===== config.mk =====
export PLATFORM = asap7
export DESIGN_NAME = prog_loader_flat
export DESIGN_NICKNAME = d
export VERILOG_FILES = /design/src/rtl/prog_loader_pkg.sv /design/src/rtl/prog_loader_if.sv /design/src/rtl/prog_loader_wr_stage.sv /design/src/rtl/prog_loader.sv /design/src/flat_wrapper.sv
export SDC_FILE = /design/constraint.sdc
export NUM_CORES = 1
export LEC_CHECK = 0
export BUFFER_PORTS_ARGS = -buffer_cell BUFx2_ASAP7_75t_R
export CAP_MARGIN = 15
export CORE_MARGIN = 1.2
export CORE_UTILIZATION = 50
export CORNER = BC
export DETAILED_ROUTE_END_ITERATION = 10
export GPL_ROUTABILITY_DRIVEN = 0
export PLACE_DENSITY = 0.76
export SLEW_MARGIN = 20
export SYNTH_ARGS = -nofsm -noshare
export SYNTH_HDL_FRONTEND = slang
export SYNTH_HIERARCHICAL = 1
export SYNTH_MINIMUM_KEEP_SIZE = 0
export SYNTH_SLANG_ARGS = --single-unit

===== constraint.sdc =====
# times in ps, capacitances in fF
create_clock -name clk -period 220 [get_ports clk]
set_clock_uncertainty 5 [all_clocks]
set_input_delay 0 -clock clk [delete_from_list [all_inputs] [get_ports clk]]
set_output_delay 0 -clock clk [all_outputs]
set_load 1 [all_outputs]

===== src/rtl/prog_loader_pkg.sv =====
// Shared definitions for the program loader: loader state encoding, the
// default memory geometry of the CPU instruction/data memories, and the
// running-checksum helper.
package prog_loader_pkg;

  localparam int DEF_ADDR_W = 8;
  localparam int DEF_DATA_W = 8;

  typedef enum logic [1:0] {
    IDLE  = 2'd0,
    LOAD  = 2'd1,
    FLUSH = 2'd2,
    CKSUM = 2'd3
  } state_t;

  // Modulo-256 accumulation of one stream byte into the running checksum.
  function automatic logic [7:0] cksum_add(input logic [7:0] acc, input logic [7:0] b);
    return acc + b;
  endfunction

endpackage


===== src/rtl/prog_loader_if.sv =====
// Byte-stream input and memory write port of the program loader.
// slave  : the loader (consumes the stream, drives the memory write port).
// master : the stream source / memory side (testbench or CPU wrapper).
interface prog_loader_if
  import prog_loader_pkg::*;
#(
  parameter int ADDR_W = DEF_ADDR_W,
  parameter int DATA_W = DEF_DATA_W
) ();

  logic              in_valid;
  logic [DATA_W-1:0] in_data;
  logic              in_ready;
  logic [ADDR_W-1:0] mem_addr;
  logic              mem_we;
  logic [DATA_W-1:0] mem_din;

  modport slave (
    input  in_valid,
    input  in_data,
    output in_ready,
    output mem_addr,
    output mem_we,
    output mem_din
  );

  modport master (
    output in_valid,
    output in_data,
    input  in_ready,
    input  mem_addr,
    input  mem_we,
    input  mem_din
  );

endinterface


===== src/rtl/prog_loader_wr_stage.sv =====
// Registered memory write stage of the program loader. Holds the write
// pointer, turns each accepted byte into a one-cycle write at the pointer
// on the following cycle, and advances the pointer modulo the memory depth.
module prog_loader_wr_stage
  import prog_loader_pkg::*;
#(
  parameter int ADDR_W = DEF_ADDR_W,
  parameter int DATA_W = DEF_DATA_W
) (
  input  logic              clk,
  input  logic              rst_n,
  input  logic              load_i,
  input  logic [ADDR_W-1:0] base_i,
  input  logic              accept_i,
  input  logic [DATA_W-1:0] data_i,
  output logic [ADDR_W-1:0] mem_addr_o,
  output logic              mem_we_o,
  output logic [DATA_W-1:0] mem_din_o
);

  logic [ADDR_W-1:0] ptr_q,  ptr_d;
  logic [ADDR_W-1:0] addr_q, addr_d;
  logic              we_q,   we_d;
  logic [DATA_W-1:0] din_q,  din_d;

  // Next-state: load pointer on start, emit a write and bump pointer on accept.
  always_comb begin
    ptr_d  = ptr_q;
    addr_d = addr_q;
    din_d  = din_q;
    we_d   = 1'b0;
    if (load_i) begin
      ptr_d = base_i;
    end else if (accept_i) begin
      addr_d = ptr_q;
      din_d  = data_i;
      we_d   = 1'b1;
      ptr_d  = ptr_q + ADDR_W'(1);
    end else begin
      ptr_d = ptr_q;
    end
  end

  // Write-stage registers with synchronous active-low reset.
  always_ff @(posedge clk) begin
    if (!rst_n) begin
      ptr_q  <= '0;
      addr_q <= '0;
      we_q   <= 1'b0;
      din_q  <= '0;
    end else begin
      ptr_q  <= ptr_d;
      addr_q <= addr_d;
      we_q   <= we_d;
      din_q  <= din_d;
    end
  end

  assign mem_addr_o = addr_q;
  assign mem_we_o   = we_q;
  assign mem_din_o  = din_q;

endmodule


===== src/rtl/prog_loader.sv =====
// Program loader: accepts a byte stream and writes it into the CPU memory
// starting at base_addr, holding the CPU off the memory while loading.
// Optional trailing checksum byte enabled by macro PROG_LOADER_CKSUM_EN.
module prog_loader
  import prog_loader_pkg::*;
#(
  parameter int ADDR_W = DEF_ADDR_W,
  parameter int DATA_W = DEF_DATA_W
) (
  input  logic              clk,
  input  logic              rst_n,
  input  logic              start_i,
  input  logic [ADDR_W-1:0] base_addr_i,
  input  logic [ADDR_W:0]   length_i,
  prog_loader_if.slave      bus,
  output logic              busy_o,
  output logic              cpu_hold_o,
  output logic              done_o,
  output logic              err_o
);

  localparam logic [ADDR_W:0] CNT_ZERO = '0;
  localparam logic [ADDR_W:0] CNT_ONE  = (ADDR_W+1)'(1);

  state_t          state_q, state_d;
  logic [ADDR_W:0] cnt_q,   cnt_d;
  logic            busy_q,  busy_d;
  logic            done_q,  done_d;
  logic            in_ready_s;
  logic            load_ptr_s;
  logic            wr_accept_s;
`ifdef PROG_LOADER_CKSUM_EN
  logic [7:0]      sum_q,   sum_d;
  logic            err_q,   err_d;
`endif

  // Next-state, counter, checksum and handshake decode.
  always_comb begin
    state_d     = state_q;
    cnt_d       = cnt_q;
    busy_d      = busy_q;
    done_d      = 1'b0;
    in_ready_s  = 1'b0;
    load_ptr_s  = 1'b0;
    wr_accept_s = 1'b0;
`ifdef PROG_LOADER_CKSUM_EN
    sum_d       = sum_q;
    err_d       = err_q;
`endif
    case (state_q)
      IDLE: begin
        if (start_i) begin
`ifdef PROG_LOADER_CKSUM_EN
          err_d = 1'b0;
          sum_d = 8'h00;
`endif
          if (length_i == CNT_ZERO) begin
            // Empty image: complete immediately without entering LOAD.
            done_d = 1'b1;
          end else begin
            load_ptr_s = 1'b1;
            cnt_d      = length_i;
            busy_d     = 1'b1;
            state_d    = LOAD;
          end
        end else begin
          state_d = IDLE;
        end
      end
      LOAD: begin
        in_ready_s = 1'b1;
        if (bus.in_valid) begin
          wr_accept_s = 1'b1;
          cnt_d       = cnt_q - CNT_ONE;
`ifdef PROG_LOADER_CKSUM_EN
          sum_d       = cksum_add(sum_q, bus.in_data[7:0]);
`endif
          if (cnt_q == CNT_ONE) begin
`ifdef PROG_LOADER_CKSUM_EN
            state_d = CKSUM;
`else
            state_d = FLUSH;
`endif
          end else begin
            state_d = LOAD;
          end
        end else begin
          state_d = LOAD;
        end
      end
`ifdef PROG_LOADER_CKSUM_EN
      CKSUM: begin
        // Trailing checksum byte is consumed but never written to memory.
        in_ready_s = 1'b1;
        if (bus.in_valid) begin
          if (cksum_add(sum_q, bus.in_data[7:0]) != 8'h00) begin
            err_d = 1'b1;
          end else begin
            err_d = err_q;
          end
          state_d = FLUSH;
        end else begin
          state_d = CKSUM;
        end
      end
`endif
      FLUSH: begin
        // Last write is on the port this cycle; finish on the next.
        state_d = IDLE;
        busy_d  = 1'b0;
        done_d  = 1'b1;
      end
      default: begin
        state_d = IDLE;
        busy_d  = 1'b0;
      end
    endcase
  end

  // Control registers with synchronous active-low reset (aborts any load).
  always_ff @(posedge clk) begin
    if (!rst_n) begin
      state_q <= IDLE;
      cnt_q   <= '0;
      busy_q  <= 1'b0;
      done_q  <= 1'b0;
    end else begin
      state_q <= state_d;
      cnt_q   <= cnt_d;
      busy_q  <= busy_d;
      done_q  <= done_d;
    end
  end

`ifdef PROG_LOADER_CKSUM_EN
  // Checksum accumulator and sticky error flag.
  always_ff @(posedge clk) begin
    if (!rst_n) begin
      sum_q <= 8'h00;
      err_q <= 1'b0;
    end else begin
      sum_q <= sum_d;
      err_q <= err_d;
    end
  end

  assign err_o = err_q;
`else
  assign err_o = 1'b0;
`endif

  prog_loader_wr_stage #(
    .ADDR_W (ADDR_W),
    .DATA_W (DATA_W)
  ) u_wr_stage (
    .clk        (clk),
    .rst_n      (rst_n),
    .load_i     (load_ptr_s),
    .base_i     (base_addr_i),
    .accept_i   (wr_accept_s),
    .data_i     (bus.in_data),
    .mem_addr_o (bus.mem_addr),
    .mem_we_o   (bus.mem_we),
    .mem_din_o  (bus.mem_din)
  );

  assign bus.in_ready = in_ready_s;
  assign busy_o       = busy_q;
  assign cpu_hold_o   = busy_q;
  assign done_o       = done_q;

endmodule


===== src/flat_wrapper.sv =====
// flat-port wrapper written by rule: the top's interface ports become plain ports
module prog_loader_flat import prog_loader_pkg::*;
#(
  parameter int ADDR_W = DEF_ADDR_W,
  parameter int DATA_W = DEF_DATA_W
)
  (clk, rst_n, start_i, base_addr_i, length_i, busy_o, cpu_hold_o, done_o, err_o, bus_in_valid, bus_in_data, bus_in_ready, bus_mem_addr, bus_mem_we, bus_mem_din);
  prog_loader_if #(.ADDR_W(ADDR_W), .DATA_W(DATA_W)) bus_i ();
  input  logic clk;
  input  logic rst_n;
  input  logic start_i;
  input  logic [ADDR_W-1:0] base_addr_i;
  input  logic [ADDR_W:0] length_i;
  output logic busy_o;
  output logic cpu_hold_o;
  output logic done_o;
  output logic err_o;
  input wire logic [$bits(bus_i.in_valid)-1:0] bus_in_valid;
  input wire logic [$bits(bus_i.in_data)-1:0] bus_in_data;
  output wire logic [$bits(bus_i.in_ready)-1:0] bus_in_ready;
  output wire logic [$bits(bus_i.mem_addr)-1:0] bus_mem_addr;
  output wire logic [$bits(bus_i.mem_we)-1:0] bus_mem_we;
  output wire logic [$bits(bus_i.mem_din)-1:0] bus_mem_din;
  assign bus_i.in_valid = bus_in_valid;
  assign bus_i.in_data = bus_in_data;
  assign bus_in_ready = bus_i.in_ready;
  assign bus_mem_addr = bus_i.mem_addr;
  assign bus_mem_we = bus_i.mem_we;
  assign bus_mem_din = bus_i.mem_din;
  prog_loader #(.ADDR_W(ADDR_W), .DATA_W(DATA_W)) u_core (.clk(clk), .rst_n(rst_n), .start_i(start_i), .base_addr_i(base_addr_i), .length_i(length_i), .bus(bus_i), .busy_o(busy_o), .cpu_hold_o(cpu_hold_o), .done_o(done_o), .err_o(err_o));
endmodule

==> flow_summary_export.csv <==
group,metric,value,unit
layout,final_area,40.6,um^2
sta,rsz0062_at_grt,"false",
grt,m4_usage,0.0320,
floorplan,initial_core_util,0.524,
grt,grt_pass1_wl,1150,um
floorplan,die_x,10.3,um
grt,use_m2,0.177,
layout,drive_gt1_frac,0.511,
setup_path,reg2reg_from,"u_core/state_q[0]",
cts,cts_buffers,5,
placed_design,place_area,35.4,um^2
logic_synthesis,synthFlopType,"DFFHQNx1",
grt,first_global_vias,2714,
route,dr_total_vias,2730,
route,first_pass_iters,4,
cts,cts_sinks,38,
sta,hold_violations,0,
setup_path,cp-start-kind,"flip-flop",
setup_path,crit_arrival,205,ps
cts,insertion_delay,40,ps
cts,clk_path_buf_depth,2,
grt,use_m3,0.170,
route,m4_length,77,um
logic_synthesis,syn_avg_cell_area,0.124,um^2
setup_path,endpoint_kind,"primary output",
sta,setup_viol,0,
logic_synthesis,synth_comb_area_leader,"compound AO/OA/AOI/OAI gates",
sta,fmax,4.76,GHz
logic_synthesis,yosysUniqueCellTypes,37,
setup_path,rr_endpoint,"u_core/cnt_q[7]",
cts,cts_max_level,2,
setup_path,path_class,"reg2out",
layout,mostFrequentLayoutCells,"BUFx2 (117), INVx1 (39), DFFHQNx1 (38), AO21x1 (30), OA211x2 (23)",
grt,grt_overflow,0,
floorplan,die_y,10.3,um
sta,tns,0,ps
sta,post-route-min-period,210,ps
logic_synthesis,synthCells,249,
run_status,outcome,"complete, no violations",
route,routedWlPerCell,1.69,um
logic_synthesis,syn_area,30.8,um^2
logic_synthesis,synth-seq-cells,38,
placed_design,dp_slack,7.20,ps
logic_synthesis,synth_compound_gate_area_share,0.320,
setup_path,regToRegSetupSlack,14,ps
logic_synthesis,async_flop_share,0,
sta,timing.final.ws_setup,10.1,ps
pwr,total_leakage_power,24.8,nW
floorplan,die_area,105,um^2
min_path,whs_path_depth,5,
route,drtIter0Drc,83,
logic_synthesis,synth-simple-area-share,0.205,
route,drc,0,
logic_synthesis,yosys.area_share.xor_xnor,0.0109,
flow_run,drv_cap,0,
logic_synthesis,synth-seq-area-share,0.360,
setup_path,r2r_cells,8,
route,routed_wl,700,um
sta,worst_pin_slew,102,ps
min_path,min_from,"base_addr_i[0]",
floorplan,core_area,58.8,um^2
sta,drv_slew,0,
pwr,ir_worst_vdd,3140,uV
placed_design,dp_hpwl,462,um
layout,nNetsFinal,387,
sta,maxSlewHeadroom,0.682,
route,via_per_inst,6.59,
placed_design,portBuffers,49,
sta,fin_crit_sh,0.954,
floorplan,boundaryPins,51,
grt,gr-max-usage-layer,"M2",
logic_synthesis,synthAdderAreaFrac,0,
logic_synthesis,ys_warn_count,34,
pwr,power_density,15600,mW/mm^2
setup_path,crit_path_max_fanout,11,
cts,tritoncts,"done",
route,m2_length,242,um
cts,clkTransAtPathRegs,26,ps
cts,root_buffer,"BUFx2",
min_path,hp-class,"in2reg",
grt,groute.usage.overall,0.0848,
floorplan,rows,28,
logic_synthesis,syn_nets,278,
grt,grt_max_degree,41,
setup_path,required,215,ps
min_path,holdPathEnd,"u_core/u_wr_stage/ptr_q[0]",
route,dr_wl_m3,342,um
layout,layout_commonest_cell,"BUFx2",
route,drtAntennaViolNets,0,
layout,area_delta_synth_final,31.6,%
layout,num_antenna_cells,0,
## worst max-delay path, cell delays in order, from the launching register on
cell and delay [ps]:
DFFHQNx1 56, INVx1 13, BUFx3 22, NAND2x1 31
INVx1 21, BUFx2 19
## Yosys cell counts (2+ instances only)
master | n | share of area
OR4x1 | 2 | 0.0066
BUFx3 | 3 | 0.0085
AOI221x1 | 3 | 0.020
AND3x1 | 9 | 0.026
AO22x1 | 2 | 0.0085
INVx1 | 40 | 0.057
OR3x4 | 2 | 0.0085
NOR3x1 | 2 | 0.010
OA21x2 | 7 | 0.023
AND5x1 | 8 | 0.030
AO21x1 | 30 | 0.085
OA211x2 | 23 | 0.087
NOR2x1 | 9 | 0.026
BUFx2 | 14 | 0.033
OAI21x1 | 4 | 0.015
OA221x2 | 2 | 0.015
AOI21x1 | 4 | 0.015
OR3x1 | 2 | 0.0057
DFFHQNx1 | 38 | 0.36
AND4x1 | 7 | 0.023
AND2x2 | 12 | 0.034
AO32x1 | 5 | 0.019
AO221x1 | 2 | 0.0095
OR2x2 | 2 | 0.0057
NAND2x1 | 5 | 0.014
## worst max-delay path by stage
stage	startpoint	endpoint	cells after the start
detailed placement	u_core/state_q[0]	u_core/u_wr_stage/mem_din_o[5]	6
finish	u_core/state_q[0]	bus_in_ready	5
floorplan	u_core/state_q[0]	u_core/u_wr_stage/mem_addr_o[0]	8
global placement	u_core/state_q[0]	u_core/u_wr_stage/mem_din_o[3]	6
global route	u_core/state_q[0]	bus_in_ready	5
CTS	u_core/state_q[0]	u_core/u_wr_stage/mem_din_o[5]	6
## report_power, final
group / switching [W] / leakage [nW] / internal (W)
logic: 0.0000914 / 18.2 / 0.000105
clock network: 0.0000872 / 0.353 / 0.0000442
registers: 0.0000182 / 6.19 / 0.000287
total: 0.000197 / 24.8 / 0.000436
## kinds of logic after synthesis
kind of cell / after synthesis
buf+inv: 58
xor+xnor: 2
compound gates: 86
simple gates: 64
other cells: 1
flops: 38
## routing by layer
| layer | share of wire | up-vias |
|---|---|---|
| M2 | 0.35 | 1412 |
| M4 | 0.11 | 43 |
| M3 | 0.49 | 172 |
| M7 | 0 | - |
| M1 | - | 1103 |
| M6 | 0 | 0 |
| M5 | 0.053 | 0 |
## layout make-up
cell class / count / area [um^2]
fillers: 309 / 18.2
multi-input cells: 152 / 16.6
tie cells: 1 / 0.0437
inverters: 40 / 1.76
clock buffers: 6 / 0.481
clock inverters: 1 / 0.0729
repair buffers: 120 / 8.92
well taps: 56 / 1.63
flip-flops and latches: 38 / 11.1
## timing repair
| action | 4_1_cts | 5_1_grt |
|---|---|---|
| endpoints found under the hold margin | 28 | 1 |
| resized for setup | 0 | 1 |
| hold buffers | 62 | 1 |
| setup endpoints to repair | 0 | 12 |
| setup buffers | 0 | 0 |
## flip-flops by register name, indices dropped and copies added (netlist names)
signal and flops:
u_core/cnt_q 9, u_core/u_wr_stage/mem_addr_o 8, u_core/u_wr_stage/mem_din_o 8, u_core/u_wr_stage/ptr_q 8, u_core/state_q 2, u_core/busy_o 1
u_core/done_o 1, u_core/u_wr_stage/mem_we_o 1
## stage by stage
step / instances / util / total power, W / hold WS, ps
after floorplan: 249 / - / 0.000449 / -1.94
after CTS: 413 / 0.688 / 0.000631 / 1.03
after global placement: 344 / 0.602 / 0.000482 / 16.8
after global routing: 414 / 0.690 / 0.000651 / 0.307
final: 414 / 0.690 / 0.000633 / 2.81
after detailed placement: 344 / 0.602 / 0.000482 / 17.5
Note: power is estimated with default switching activity, not from simulation.
